$ cat config.mk
export PLATFORM = asap7
export DESIGN_NAME = cpu_control_fsm
export DESIGN_NICKNAME = d
export VERILOG_FILES = /design/src/rtl/cpu_control_fsm.sv
export SDC_FILE = /design/constraint.sdc
export NUM_CORES = 1
export LEC_CHECK = 0
export CAP_MARGIN = 20
export CORE_MARGIN = 1
export CORE_UTILIZATION = 58
export CORNER = BC
export CTS_BUF_LIST = BUFx4_ASAP7_75t_R BUFx8_ASAP7_75t_R
export CTS_CLUSTER_DIAMETER = 15
export CTS_CLUSTER_SIZE = 16
export DETAILED_ROUTE_END_ITERATION = 8
export DONT_BUFFER_PORTS = 1
export PLACE_DENSITY = 0.81
export SYNTH_ARGS = -nofsm -noshare
export SYNTH_HDL_FRONTEND = slang
export SYNTH_SLANG_ARGS = --single-unit
$ cat constraint.sdc
# times in ps, capacitances in fF
create_clock -name clk -period 200 [get_ports clk]
set_input_delay 10 -clock clk [delete_from_list [all_inputs] [get_ports clk]]
set_output_delay 10 -clock clk [all_outputs]
set_load 2 [all_outputs]
$ cat src/rtl/cpu_control_fsm.sv
// Multi-cycle CPU control unit: sequences fetch/decode/execute/memory/writeback,
// owns the program counter, retired-instruction count and the memory-timeout fault.
module cpu_control_fsm #(
  parameter logic [12:0] RESET_PC    = 13'h0000,
  parameter int unsigned MEM_TIMEOUT = 64
) (
  input  logic        clk,
  input  logic        reset,
  input  logic        run,
  input  logic        memDone,
  input  logic [2:0]  opcode,
  input  logic        BEQ,
  input  logic [12:0] newPC,
  output logic        read,
  output logic        write,
  output logic        instruction,
  output logic        instructionType,
  output logic [2:0]  ALU_Op,
  output logic [12:0] PC,
  output logic        irLoad,
  output logic        regWrite,
  output logic        error,
  output logic [15:0] instr_count
);

  typedef enum logic [3:0] {
    S_IDLE,
    S_FETCH,
    S_DECODE,
    S_EXECUTE,
    S_MEM_RD,
    S_MEM_WR,
    S_WRITEBACK,
    S_BRANCH,
    S_FAULT
  } state_t;

  localparam logic [2:0] OP_ADD  = 3'b000;
  localparam logic [2:0] OP_SUB  = 3'b001;
  localparam logic [2:0] OP_AND  = 3'b010;
  localparam logic [2:0] OP_OR   = 3'b011;
  localparam logic [2:0] OP_LW   = 3'b101;
  localparam logic [2:0] OP_SW   = 3'b110;
  localparam logic [2:0] OP_BEQ  = 3'b111;

  localparam logic [2:0] ALU_ADD = 3'b000;
  localparam logic [2:0] ALU_SUB = 3'b001;
  localparam logic [2:0] ALU_AND = 3'b010;
  localparam logic [2:0] ALU_OR  = 3'b011;

  // The wait counter counts completed idle wait cycles; the last allowed one is LIMIT-1.
  localparam logic [7:0] WAIT_LAST = 8'(MEM_TIMEOUT - 1);

  state_t      state_q;
  state_t      state_d;
  logic [2:0]  op_q;
  logic [7:0]  wait_cnt_q;
  logic [12:0] pc_q;
  logic [15:0] instr_cnt_q;
  logic        error_q;

  logic        in_wait;
  logic        wait_expired;
  logic        retire;
  logic [12:0] pc_next;

  function automatic logic [2:0] alu_sel(input logic [2:0] op);
    case (op)
      OP_SUB, OP_BEQ: alu_sel = ALU_SUB;
      OP_AND:         alu_sel = ALU_AND;
      OP_OR:          alu_sel = ALU_OR;
      default:        alu_sel = ALU_ADD;
    endcase
  endfunction

  function automatic logic [12:0] pc_inc(input logic [12:0] pc);
    pc_inc = pc + 13'd1;
  endfunction

  always_comb begin
    state_d      = state_q;
    in_wait      = (state_q == S_FETCH) || (state_q == S_MEM_RD) || (state_q == S_MEM_WR);
    wait_expired = (wait_cnt_q == WAIT_LAST);
    case (state_q)
      S_IDLE:      if (run) state_d = S_FETCH;
      S_FETCH: begin
        if (memDone)           state_d = S_DECODE;
        else if (wait_expired) state_d = S_FAULT;
      end
      S_DECODE:    state_d = S_EXECUTE;
      S_EXECUTE: begin
        case (op_q)
          OP_LW:   state_d = S_MEM_RD;
          OP_SW:   state_d = S_MEM_WR;
          OP_BEQ:  state_d = S_BRANCH;
          default: state_d = S_WRITEBACK;
        endcase
      end
      S_MEM_RD: begin
        if (memDone)           state_d = S_WRITEBACK;
        else if (wait_expired) state_d = S_FAULT;
      end
      S_MEM_WR: begin
        if (memDone)           state_d = S_FETCH;
        else if (wait_expired) state_d = S_FAULT;
      end
      S_WRITEBACK: state_d = S_FETCH;
      S_BRANCH:    state_d = S_FETCH;
      S_FAULT:     state_d = S_FAULT;
      default:     state_d = S_IDLE;
    endcase
  end

  // An instruction retires on the cycle that hands control back to FETCH.
  always_comb begin
    retire  = (state_q == S_WRITEBACK) || (state_q == S_BRANCH) ||
              ((state_q == S_MEM_WR) && memDone);
    pc_next = ((state_q == S_BRANCH) && BEQ) ? newPC : pc_inc(pc_q);
  end

  always_ff @(posedge clk) begin
    if (reset) begin
      state_q     <= S_IDLE;
      op_q        <= 3'b000;
      wait_cnt_q  <= 8'd0;
      pc_q        <= RESET_PC;
      instr_cnt_q <= 16'd0;
      error_q     <= 1'b0;
    end else begin
      state_q <= state_d;
      if (state_q == S_DECODE) op_q <= opcode;
      // Staying in a wait state means memDone was low; any other move restarts the count.
      if (in_wait && !memDone && (state_d == state_q)) wait_cnt_q <= wait_cnt_q + 8'd1;
      else                                             wait_cnt_q <= 8'd0;
      if (retire) begin
        pc_q        <= pc_next;
        instr_cnt_q <= instr_cnt_q + 16'd1;
      end
      if (state_d == S_FAULT) error_q <= 1'b1;
    end
  end

  always_comb begin
    read            = 1'b0;
    write           = 1'b0;
    instruction     = 1'b0;
    instructionType = 1'b0;
    ALU_Op          = ALU_ADD;
    regWrite        = 1'b0;
    irLoad          = 1'b0;
    case (state_q)
      S_FETCH: begin
        read        = 1'b1;
        instruction = 1'b1;
        irLoad      = memDone;
      end
      S_EXECUTE: begin
        ALU_Op          = alu_sel(op_q);
        instructionType = op_q[2];
      end
      S_MEM_RD: begin
        read            = 1'b1;
        instructionType = op_q[2];
      end
      S_MEM_WR: begin
        write           = 1'b1;
        instructionType = op_q[2];
      end
      S_WRITEBACK: begin
        regWrite        = 1'b1;
        instructionType = op_q[2];
      end
      S_BRANCH: begin
        ALU_Op          = ALU_SUB;
        instructionType = 1'b1;
      end
      default: ;
    endcase
  end

  assign PC          = pc_q;
  assign error       = error_q;
  assign instr_count = instr_cnt_q;

endmodule

* Yosys cells after proc, flatten, opt, wreduce, memory -nomap -nowiden
Index checks and enable logic that the tools add are counted.
Operators by class: $add $sub $neg 3, equal/unequal tests 17, multiplexer cells 16, bitwise logic cells 1, reduce and logical (&&, ||, !) cells 15
Operators by type and width (count):
- one-hot mux 4 bit (8 select lines) | 1
- two-way mux 4 bit | 5
- adder 16 x 1 -> 16 bit, second input constant | 1
- == test 4 x 3 -> 1 bit, second input constant | 4
- adder 13 x 1 -> 13 bit, second input constant | 1
- two-way mux 13 bit | 1
- one-hot mux 2 bit (3 select lines) | 2
- == test 3 bit, second input constant | 3
- adder 8 x 1 -> 8 bit, second input constant | 1
- == test 4 x 2 -> 1 bit, second input constant | 2
- == test 4 bit, second input constant | 2
- == test 8 x 6 -> 1 bit, second input constant | 1
- OR reduction 2 bit | 4
- == test 3 x 2 -> 1 bit, second input constant | 2
- two-way mux 1 bit | 5
- == test 4 x 1 -> 1 bit, second input constant | 1
- == test 4 bit | 1
- logical AND 1 bit | 4
- logical NOT 4 bit | 1
- logical OR 1 bit | 4
- one-hot mux 2 bit (2 select lines) | 1
- OR reduction 4 bit | 1
- == test 3 x 1 -> 1 bit, second input constant | 1
- one-hot mux 1 bit (2 select lines) | 1
- 2 further kinds | 2
Word-level totals: bits in registers 45, output and inout port bits 39

* Logic depth before layout (Yosys ltp)
Gate-level depths: netlist (run 1).
word-level depth 8, gate-level depth with buffers 7, depth with buffers taken out 5

* Least setup slack after synthesis (run 1)
Ideal clock, no wire load.
kind reg-to-reg, from register instr_cnt_q[1] (netlist: instr_count[1]), to register instr_cnt_q[12] (netlist: instr_count[12]), setup time 15.0 ps, data arrival time 189.0 ps, slack -4.0 ps, stages on the path, launching flop included 7, path buffers 1, cell sequence DFFHQNx1 -> OR4x1 -> OR5x1 -> OR4x1 -> BUFx6f -> OR3x1 -> AOI21x1
On the way: word-level cells in the longest chain between the ends 1
RTL lines:
- from (decl) | line 59 | logic [15:0] instr_cnt_q;
- from (signal assigned) | line 137 | instr_cnt_q <= instr_cnt_q + 16'd1;
- adder 16 x 1 -> 16 bit | line 137
No other way between the ends. A chain may end at the register's enable or synchronous reset.

* Final worst setup path (run 1)
from register pc_q[4] (netlist: PC[4]), to register pc_q[12] (netlist: PC[12])
On the way: word-level cells in the longest chain between the ends 2
RTL lines:
- from (decl) | line 58 | logic [12:0] pc_q;
- from (signal assigned) | line 136 | pc_q <= pc_next;
- adder 13 x 1 -> 13 bit | line 77 | pc_inc = pc + 13'd1;
- two-way mux 13 bit | line 118 | pc_next = ((state_q == S_BRANCH) && BEQ) ? newPC : pc_inc(pc_q);
No other way between the ends.

==> results of run 1 <==
sequential cells by signal, indices dropped and copies added, names as in the netlist:
signal       cells
PC              13
error            1
instr_count     16
op_q             3
state_q          4
wait_cnt_q       8
power breakdown:
part	internal (W)	leakage [nW]	switching, W
Combinational	0.0000384	21.1	0.0000370
Clock	0.0000970	0.658	0.000108
Sequential	0.000344	7.42	0.00000463
Yosys cell counts, types with 2 or more instances:
cell | n | area share, %
OR4x2 | 2 | 0.64
OA211x2 | 14 | 4.5
AND4x1 | 8 | 2.3
NOR2x1 | 5 | 1.2
OR3x4 | 3 | 1.1
OA21x2 | 5 | 1.4
AND2x2 | 18 | 4.3
BUFx2 | 13 | 2.6
AO21x1 | 19 | 4.6
INVx1 | 42 | 5.1
BUFx3 | 3 | 0.72
XNOR2x2 | 4 | 1.8
AO32x1 | 7 | 2.3
DFFHQNx1 | 45 | 36
XOR2x2 | 4 | 1.8
AND3x1 | 19 | 4.6
AO221x1 | 2 | 0.81
OAI21x1 | 12 | 3.9
OR2x2 | 9 | 2.2
OR4x1 | 5 | 1.4
AOI21x1 | 8 | 2.6
OR3x1 | 19 | 4.6
OR5x1 | 3 | 0.97
AO22x1 | 3 | 1.1
NAND2x1 | 14 | 3.4
worst max-delay path, delay by kind of cell, from the launching register on:
family	cells	cell delay, ps
DFF	1	43
AOI/OAI and AO/OA	1	9
and+or+nand+nor	4	135
routing by layer:
| metal | track usage [%] | part of all wire (%) | vias up |
|---|---|---|---|
| M3 | 18.01 | 48 | 169 |
| M4 | 4.134 | 11 | 36 |
| M2 | 18.93 | 36 | 1473 |
| M7 | 0 | 0 | - |
| M5 | 2.326 | 4.1 | 0 |
| M1 | - | - | 1130 |
| M6 | 0 | 0 | 0 |
layout make-up:
type	instances	share of cell area, %
Tie cell	1	0.1026
Tap cell	56	3.832
Clock buffer	7	1.847
Timing Repair Buffer	63	11.97
Multi-Input combinational cell	192	46.94
Clock inverter	1	0.1711
Sequential cell	45	30.79
Inverter	42	4.345
worst max path at each step:
| stage | startpoint | end | slack [ps] |
|---|---|---|---|
| 3_5_place_dp | instr_count[4] | instr_count[15] | -4 |
| 2_1_floorplan | instr_count[1] | instr_count[12] | 0.8 |
| 5_1_grt | instr_count[3] | instr_count[12] | 0.09 |
| 4_1_cts | state_q[1] | PC[7] | 4 |
| 3_3_place_gp | instr_count[4] | instr_count[15] | -0.8 |
| 6_report | PC[4] | PC[12] | 4 |
per-stage QoR:
| stage | cell area [µm²] | TNS (ps) | instances |
|---|---|---|---|
| CTS | 42.41 | 0 | 407 |
| global route | 42.62 | 0 | 407 |
| floorplan | 36.22 | 0 | 297 |
| global placement | 38.62 | -0.8147 | 359 |
| detailed placement | 38.62 | -9.615 | 359 |
| finish | 42.62 | 0 | 407 |
cells by family after synthesis:
group / Yosys count / share of synthesized area (%)
xor+xnor: 9 / 4.026
compound gates: 72 / 22.14
fa+ha+maj: 1 / 0.3623
other cells: 1 / 0.1208
flops: 45 / 36.23
simple gates: 110 / 28.30
buf+inv: 59 / 8.816
repair_timing:
action,in CTS,in global routing
hold buffers,40,0
resized for setup,1,6
pin swaps,0,1
hold endpoints to repair,21,0
setup endpoints to repair,1,4
setup buffers,0,0
==> results list, run 1 <==
* Core Area: 59.19 µm²
* Flip-flop and latch area: approximately 13 µm²
* Post-DP HPWL: just over 500 µm
* Overflow left after global routing: 0
- Clock tree from TritonCTS: done
* Number of DRC markers after the initial detailed-route iteration: roughly 100
- Endpoints failing hold: 0
* Reg2reg end: PC[12]
- Count of cells along the worst register-to-register path: 5
- Of the cells placed in the final design, the portion with a size suffix greater than 1 is around two fifths.
- At the pin with the least slew margin, the transition time is 52.39 ps.
- In this run the worst hold path is classified as input pin to flip-flop.
- Post-detailed-routing wire length: 709 µm
- Counting stages on the worst path, the most repeated cell is OR4x1.
- Number of clock sinks: 45
- Once routing completed, OpenROAD measured the worst setup slack at about 4.4 ps.
- Once detail routing completed, the nets flagged for antenna violations numbered 0.
- The die is roughly 9.9 µm wide.
- Cells fill 72.00% of the core in the end.
- 1st-pass router iterations: 4
- Max Clock Freq: between 5000 and 6000 MHz
* Final critical-path share of the clock period: a little over nine tenths
* M2 layer wirelength in the final routing: approximately 260 µm
* Type of origin of the critical path: flip-flop
- Critical-path cell with the highest stage delay: OR5x2
- Setup violations remaining at the end of the flow were counted as 0.
- After filler insertion, the fill cell instance count of the layout stands at about 290.
* Boundary Pins: 60
- At the end of the flow, the number of nets in the layout was around 370.
* Min-Delay Endpoint: PC[11]
- Average footprint of a synthesized cell: approximately 0.12 µm²
- From bottom edge to top edge, the die measures about 9.9 µm.
- Across the run, the number of max-cap violations was 0.
- Global-route wire length before repair: about 1100 µm
* Most common library cell in the layout ignoring fill and taps: DFFHQNx1
- Routability-driven placement finished with a final weighted congestion of 0.5457.
* Vias in the first global route: approximately 2600
* Buffers added on ports: 0
- Number of flip-flops and latches in the synthesized netlist: 45
* Origin of the worst min-delay path: newPC[11]
- Crit Path Class: flip-flop to flip-flop
* Average detailed-routed wire length per instance: roughly 1.7 µm
- Combined area of the multi-input logic cells: roughly 20 µm²
- Signed area change from the synthesized netlist to the final layout: 17.67%
- Among all flip-flop cells after synthesis, the most frequent one is DFFHQNx1.
- Reg clk slew, reported paths: between 15 and 20 ps
* Root buffer cell: BUFx4
- For this run, the number of Yosys warnings is 1.
* Post-route DRC: 0
* Cells traversed along the worst timing path: OR5x2 -> OR2x2 -> OR4x1 -> OR4x1 -> AOI21x1
- Data on the critical path arrives at its endpoint at around 230 ps.
- Status: completed
- Critical register-to-register path startpoint: PC[4]
- Hold slack final: ~2.9 ps
- The clock arrives with roughly 2.8 ps of skew.
* Setup slack after placement: -3.712 ps
* Synth unique cells: 36
- M3 wire length: about 340 µm
* Min-Delay Path Depth: 4
- M4 layer wire length in the routed design: approximately 80 µm
* Vias: ~2800
- Most frequent cells in the layout: 45 x DFFHQNx1, 41 x INVx1, 40 x BUFx2
- The routed design could run at a clock period as short as 195.6 ps.
* Slew margin rel.: between 80% and 90%
* RSZ-0062 raised after global routing: no
- In this design, the stage delay of the slowest critical-path cell is 50 ps.
* Maximum root-to-sink buffer count: 2
* Register-to-register path setup slack: roughly 4.4 ps
- After synthesis, flip-flops and latches occupy between 30 and 40% of the total area.
- The initial utilization of the core area, before any placement, comes to between 60% and 70%.
- IR drop worst, VDD: ~4.6 mV
- Summed over all cells, the static leakage comes to approximately 29 nW.
- Detailed-route vias per instance: 6.899
- Synth Net Count: 318
- CP endpoint kind: flip-flop
- Die outline area: ~100 µm²
- Max-slew violation total from the final report: 0
- Global routing consumed, over all layers together, roughly 9% of the routing resources.
- Largest net degree at the start of global routing: 32
* Total Power: 0.0006296 W
* Latest clock arrival within the worst-skew pair: 42 ps
- CP required: approximately 240 ps
- H-tree level count: 2
- The synthesized netlist occupies a cell area of approximately 36 µm².
* Cells after Synth: 297
- Number of placement rows: 28
- 0 antenna diodes ended up in the layout.
* Power density over the cells: ~15000 nW/µm²
- In this run, CTS created clock tree buffers numbering 5.
- Highest fanout seen on the critical path: 6
- Fraction of synthesis flops using an asynchronous set or reset pin: 0%
(Power assumes the default switching activity.)
==> run 2, diff against run 1 <==
--- a/config.mk
+++ b/config.mk
@@ -7,14 +7,14 @@
 export LEC_CHECK = 0
 export CAP_MARGIN = 20
 export CORE_MARGIN = 1
-export CORE_UTILIZATION = 58
+export CORE_UTILIZATION = 50
 export CORNER = BC
 export CTS_BUF_LIST = BUFx4_ASAP7_75t_R BUFx8_ASAP7_75t_R
 export CTS_CLUSTER_DIAMETER = 15
 export CTS_CLUSTER_SIZE = 16
 export DETAILED_ROUTE_END_ITERATION = 8
 export DONT_BUFFER_PORTS = 1
-export PLACE_DENSITY = 0.81
+export PLACE_DENSITY_LB_ADDON = 0.25
 export SYNTH_ARGS = -nofsm -noshare
 export SYNTH_HDL_FRONTEND = slang
 export SYNTH_SLANG_ARGS = --single-unit
==> run 2 against run 1 <==
- first-iteration DRC count is 21% lower
- register-to-register slack hardly changed
- total power is 1.7% lower
- clock power is 5% lower
- critical path depth is 1 higher
==> results list, run 2 (same netlist as run 1, synthesis figures left out) <==
* Die outline area: 110.5 µm² (+13%)
* Final critical-path share of the clock period: 98.44% (+0.66 points)
* Reg clk slew, reported paths: 25 ps (+5 ps)
* Count of antenna diodes in the layout: 0 (unchanged)
* Minimum setup slack in the final design: 3.111 ps (-1.311 ps)
- Overflow left after global routing: 0 (unchanged)
* Count of cells along the worst register-to-register path: 7 (+2)
- Share of post-route cells with drive strength above 1: 39.50% (-0.11 points)
- The via-per-instance ratio came to 6.714 (-2.7%).
- Reported max-cap violation count: 0 (unchanged)
- Hold slack final: 0.6631 ps (-2.280 ps)
* Width of the die: 10.51 µm (+6.1%)
- Number of placement rows: 31 (+11%)
- IR drop worst, VDD: 3.975 mV (-14%)
- The required time of the critical path is 190 ps (-45 ps).
* Latest clock arrival within the worst-skew pair: 45 ps (+2 ps)
- Signed area change from the synthesized netlist to the final layout: 18.80%
- The number of nets with antenna violations after detailed routing came to 0 (unchanged).
* Slew margin rel.: 82.79% (-0.84 points)
- CP peak stage delay: 41 ps (-10 ps)
- The count of boundary I/O pins came to 60 (unchanged).
- Final cell count without fillers: 419 (+2.9%)
* Most frequent cells in the layout: 45 x DFFHQNx1, 41 x INVx1, 40 x BUFx2
* Total Power: 0.0006187 W (-1.7%)
- The path class of the tightest hold or removal check is input pin to flip-flop.
* H-tree level count: 2 (unchanged)
- Vias: 2813 (+0.18%)
- Final min period: 196.9 ps (+1.311 ps)
* Average detailed-routed wire length per instance: 1.711 µm (-1.8%)
* Global-route wire length before repair: 1188 µm (+3.4%)
* Number of DRC markers after the initial detailed-route iteration: 80 (-21%)
* Post-detailed-routing wire length: 717 µm (+1.1%)
* Largest net degree at the start of global routing: 20 (-38%)
* Maximum root-to-sink buffer count: 2 (unchanged)
- The via count of the first global-routing pass came to 2619 (+0.38%).
- Power density over the cells: 14380 nW/µm² (-2.7%)
- The upper clock frequency limit was 5079 MHz (-0.67%).
- Critical-path cell with the highest stage delay: DFFHQNx1
- STA classifies the critical path endpoint as an output pin.
- The transition time of the tightest slew-check pin was 55.06 ps (+2.675 ps).
- Most common library cell in the layout ignoring fill and taps: DFFHQNx1
- Starting Density: 51.04% (-10 points)
* Core Area: 70.96 µm² (+20%)
- Number of placed instances with taps included: 370 (+3.1%)
* Maximum clock skew at final layout: 4.193 ps (+1.435 ps)
- Static leakage: 29.47 nW (+1.0%)
- Min-Delay Path Depth: 4 (unchanged)
* Setup slack after placement: 2.818 ps (+6.531 ps)
- RSZ-0062 raised after global routing: yes
- Post-DP HPWL: 522.4 µm (+3.6%)
- Status: completed
- The combined global-route utilization of all metal layers is 8.175% (-0.73 points).
- The DRC violation count after routing is 0 (unchanged).
- The final weighted congestion in routability-driven placement was 0.5205 (-4.6%).
- Endpoints failing hold: 0 (unchanged)
- Number of clock sinks: 45 (unchanged)
* Y dimension of the die: 10.51 µm (+6.1%)
- Total setup violations reported at the end of the flow: 0 (unchanged)
- Type of origin of the critical path: flip-flop
- The number of flip-flops under the largest register name is 16 (unchanged).
- The biggest fanout along the worst timing path came to 9 (+3).
* Cells traversed along the worst timing path: BUFx3 -> INVx1 -> BUFx3 -> AND4x1 -> BUFx3 -> AND2x2
- TritonCTS built the clock tree.
- Max-slew violation total from the final report: 0 (unchanged)
* Buffers added on ports: 0 (unchanged)
- Crit Path Class: flip-flop to output pin
- The tree is rooted in a BUFx4.
- Arrival time of data at the critical path endpoint: 187 ps (-44 ps)
* Fin Setup TNS: 0 ps (unchanged)
- 1st-pass router iterations: 4 (unchanged)
- Clock buffer count from CTS: 5 (unchanged)
- Crit-path most repeated cell: BUFx3
- The net count reported at finish was 377 (+1.6%).
## run 2: changes by cell type in the layout (fill, tap and decap cells not counted), sizes merged
| cell | before | now |
|---|---|---|
| INV | 43 | 45 |
| BUF | 70 | 74 |
## run 2: per-layer routing
metal  track usage (%)  wire (µm)  vias to the layer above
M5               1.836         26                        0
M6                   0          0                        0
M7                   0          0                        -
M1                   -          -                     1143
M3               15.61        329                      157
M2               18.54        283                     1479
M4               3.931         78                       34
## run 2: where the power goes
part | switching [W] | internal [W] | total [W] | leakage (nW)
clock network | 0.000124 | 0.0000701 | 0.000194 | 0.576
registers | 0.00000458 | 0.000344 | 0.000348 | 7.42
logic | 0.0000368 | 0.0000400 | 0.0000768 | 21.5
total | 0.000165 | 0.000454 | 0.000619 | 29.5
## run 2: what timing repair did
action                                  in CTS  in global routing
endpoints found under the hold margin       22                  0
hold buffers                                40                  0
setup buffers                                1                  0
resized for setup                            0                  1
endpoints found under the setup margin       1                  2
## run 2: layout make-up
type,instances,area [µm²]
fill,381,27.94
multi-input combinational,192,19.86
sequential,45,13.12
timing repair buffer,69,5.570
inverter,42,1.852
tap,62,1.808
clock buffer,5,0.5103
clock inverter,3,0.2624
tie,1,0.04374
## run 2: path summary, 6_finish.rpt
check | startpoint | endpoint | slack (ps)
worst max-delay path | state_q[0] | irLoad | 3
worst min register to register | wait_cnt_q[4] | wait_cnt_q[4] | 45
worst max register to register | state_q[0] | PC[11] | 5
worst min-delay path | newPC[10] | PC[10] | 0.7
## run 2: critical path, delay by kind of cell (launching register included)
family	cells	cell delay, ps
buf+inv	4	63
flops	1	41
simple gates	2	40
## run 2: per-stage QoR
step,instance area (µm²),utilization [%]
after floorplan,36.22,-
after global placement,39.23,55.29
after detailed placement,39.23,55.29
after CTS,43.01,60.61
after global routing,43.03,60.63
final,43.03,60.63
==> run 3, diff against run 2 <==
--- a/config.mk
+++ b/config.mk
@@ -5,7 +5,7 @@
 export SDC_FILE = /design/constraint.sdc
 export NUM_CORES = 1
 export LEC_CHECK = 0
-export CAP_MARGIN = 20
+export CAP_MARGIN = 30
 export CORE_MARGIN = 1
 export CORE_UTILIZATION = 50
 export CORNER = BC
==> constraint.sdc (replaced) <==
# times in ps, capacitances in fF
create_clock -name clk -period 215 [get_ports clk]
set_input_delay 10.75 -clock clk [delete_from_list [all_inputs] [get_ports clk]]
set_output_delay 10.75 -clock clk [all_outputs]
set_load 2 [all_outputs]
==> run 3 against run 2 <==
- combinational power shrank 15%
- count of clock-buffer cells in the layout grew 1
- highest routed layer unchanged
- largest power group unchanged
- critical endpoint is now PC[12]
- critical path type is now flip-flop to flip-flop
- via count shrank 1.2%
==> results list, run 3 (same netlist as run 1, synthesis figures left out) <==
* Post-detailed-routing wire length: 720 µm (+0.42%)
- In the finished design, the share of the clock period the worst path needs comes to a little under 100%.
- The number of input and output port buffers inserted is 0 (unchanged).
- The insertion delay of the later-clocked pin in the worst-skew pair came to 43 ps (-2 ps).
- The top cell types in the final layout, fill and taps aside, are 45 x DFFHQNx1, 42 x INVx1, 40 x BUFx2.
- Least-Margin Pin Slew: 58.11 ps (+3.049 ps)
- STA classifies the critical path startpoint as a flip-flop.
* Y dimension of the die: 10.51 µm (unchanged)
- Boundary Pins: 60 (unchanged)
- The first-pass GRT wire length came to 1161 µm (-2.3%).
- The cell area after layout is 42.02 µm² (-2.3%).
- Maximum clock skew at final layout: 2.403 ps (-1.789 ps)
* Post-route DRC: 0 (unchanged)
* Vias in the first global route: 2656 (+1.4%)
- The depth of the worst hold-timing path came to 4 (unchanged).
* Count of antenna diodes in the layout: 0 (unchanged)
- Root buffer cell: BUFx4
- The combined global-route utilization of all metal layers was 8.101% (-0.074 points).
- The critical path is of the flip-flop to flip-flop type.
- Compared with the post-synthesis result, the final layout area differs by 16.02%.
- The total number of vias came to 2779 (-1.2%).
- Count of cells along the worst register-to-register path: 6 (-1)
- Number of placement rows: 31 (unchanged)
- Endpoints failing hold: 0 (unchanged)
- Leaving out fill and tap cells, the most frequent cell in the layout is DFFHQNx1.
- The maximum number of pins on one net before global-route repair came to 32 (+60%).
- Based on the critical path, the design can be clocked at up to ~4800 MHz.
- Static leakage: 28.06 nW (-4.8%)
- The path class of the tightest hold or removal check is input pin to flip-flop.
- Antenna Nets Post-Route: 0 (unchanged)
* Flip-flop and latch area: 13.12 µm² (unchanged)
- The total number of clock tree sinks came to 45 (unchanged).
- The required time of the critical path was 253 ps (+63 ps).
- The total negative setup slack was 0 ps (unchanged).
- The final weighted congestion in routability-driven placement came to 0.5289 (+1.6%).
* RSZ-0062 raised after global routing: no
- Max FFs per register: 16 (unchanged)
- IR drop worst, VDD: 4.240 mV (+6.7%)
- The worst relative slew slack was 81.84% (-0.95 points).
- The utilization after layout is 59.22% (-1.4 points).
* Instance area at placement: 38.16 µm² (-2.7%)
- Total Power: 0.0005820 W (-5.9%)
* Net count of the finished layout: 366 (-2.9%)
- CP endpoint kind: flip-flop
* Status: completed
- The total of max-cap violations was 0 (unchanged).
* Width of the die: 10.51 µm (unchanged)
- The max-slew violation count was 0 (unchanged).
* Final min period: about 210 ps
- Average detailed-routed wire length per instance: 1.765 µm (+3.1%)
- The clock-pin slew on the worst setup and hold paths is 20 ps (-4 ps).
* Power density over the cells: 13850 nW/µm² (-3.7%)
- Total setup violations reported at the end of the flow: 0 (unchanged)
- H-tree level count: 2 (unchanged)
- Clock tree from TritonCTS: done
- 1st-pass router iterations: 2 (-2)
* Number of DRC markers after the initial detailed-route iteration: 70 (-13%)
- Clock buffer count from CTS: 5 (unchanged)
- The data arrival time at the worst-slack endpoint is 248 ps (+61 ps).
- Overflow left after global routing: 0 (unchanged)
- The deepest clock path buffer count was 2 (unchanged).
- Post-DP HPWL: 505.7 µm (-3.2%)
- The starting utilization of the core area came to 51.04% (unchanged).
- Highest fanout seen on the critical path: 6 (-3)
- The area of the core came to 70.96 µm² (unchanged).
* Filler cells: 377 (-1.0%)
* Detailed-route vias per instance: 6.811 (+1.5%)
- Share of post-route cells with drive strength above 1: 37.57% (-1.9 points)
* Die outline area: 110.5 µm² (unchanged)
- The total area of multi-input combinational cells is 19.87 µm² (about the same).
run 3: report_power, final:
group          switching [W]  internal (W)  leakage [nW]
Clock               0.000110     0.0000824         0.647
Combinational      0.0000329     0.0000324          20.0
Sequential        0.00000465      0.000320          7.42
run 3: path summary, 6_finish.rpt:
path,from,to,slack [ps]
worst max-delay path,PC[3],PC[12],5
worst min-delay path,newPC[10],PC[10],4
worst min register to register,wait_cnt_q[4],wait_cnt_q[4],45
worst max register to register,PC[3],PC[12],5
run 3: repair_timing:
item | 4_1_cts | 5_1_grt
resized for setup | 0 | 1
setup buffers | 0 | 1
endpoints found under the setup margin | 0 | 1
hold buffers | 40 | 0
hold endpoints to repair | 25 | 0
run 3: critical path: stages (launching register included):
cell and delay, ps:
DFFHQNx1 45, OR5x2 50, OR2x2 24, OR4x1 31
OR4x1 30, AOI21x1 8, BUFx2 15
run 3: metrics by stage:
step	hold WS, ps	instances	setup WS [ps]
CTS	2.852	407	5.204
floorplan	21.11	297	10.97
detailed placement	6.242	359	6.431
finish	3.859	408	4.789
global route	2.548	408	1.094
global placement	6.078	359	8.515
run 3: layout make-up:
class	instances	share of cell area, %
Clock buffer	6	1.631
Clock inverter	2	0.3817
Inverter	42	4.372
Multi-Input combinational cell	192	47.29
Sequential cell	45	31.23
Tap cell	62	4.303
Tie cell	1	0.1041
Timing Repair Buffer	58	10.69
run 3: per-layer routing:
layer | track usage (%) | part of all wire, % | vias up | wire (µm)
M5 | 1.989 | 3.5 | 0 | 25
M4 | 3.821 | 12 | 32 | 86
M1 | - | - | 1120 | -
M6 | 0 | 0 | 0 | 0
M3 | 15.89 | 47 | 178 | 336
M2 | 17.81 | 38 | 1449 | 272
M7 | 0 | 0 | - | 0
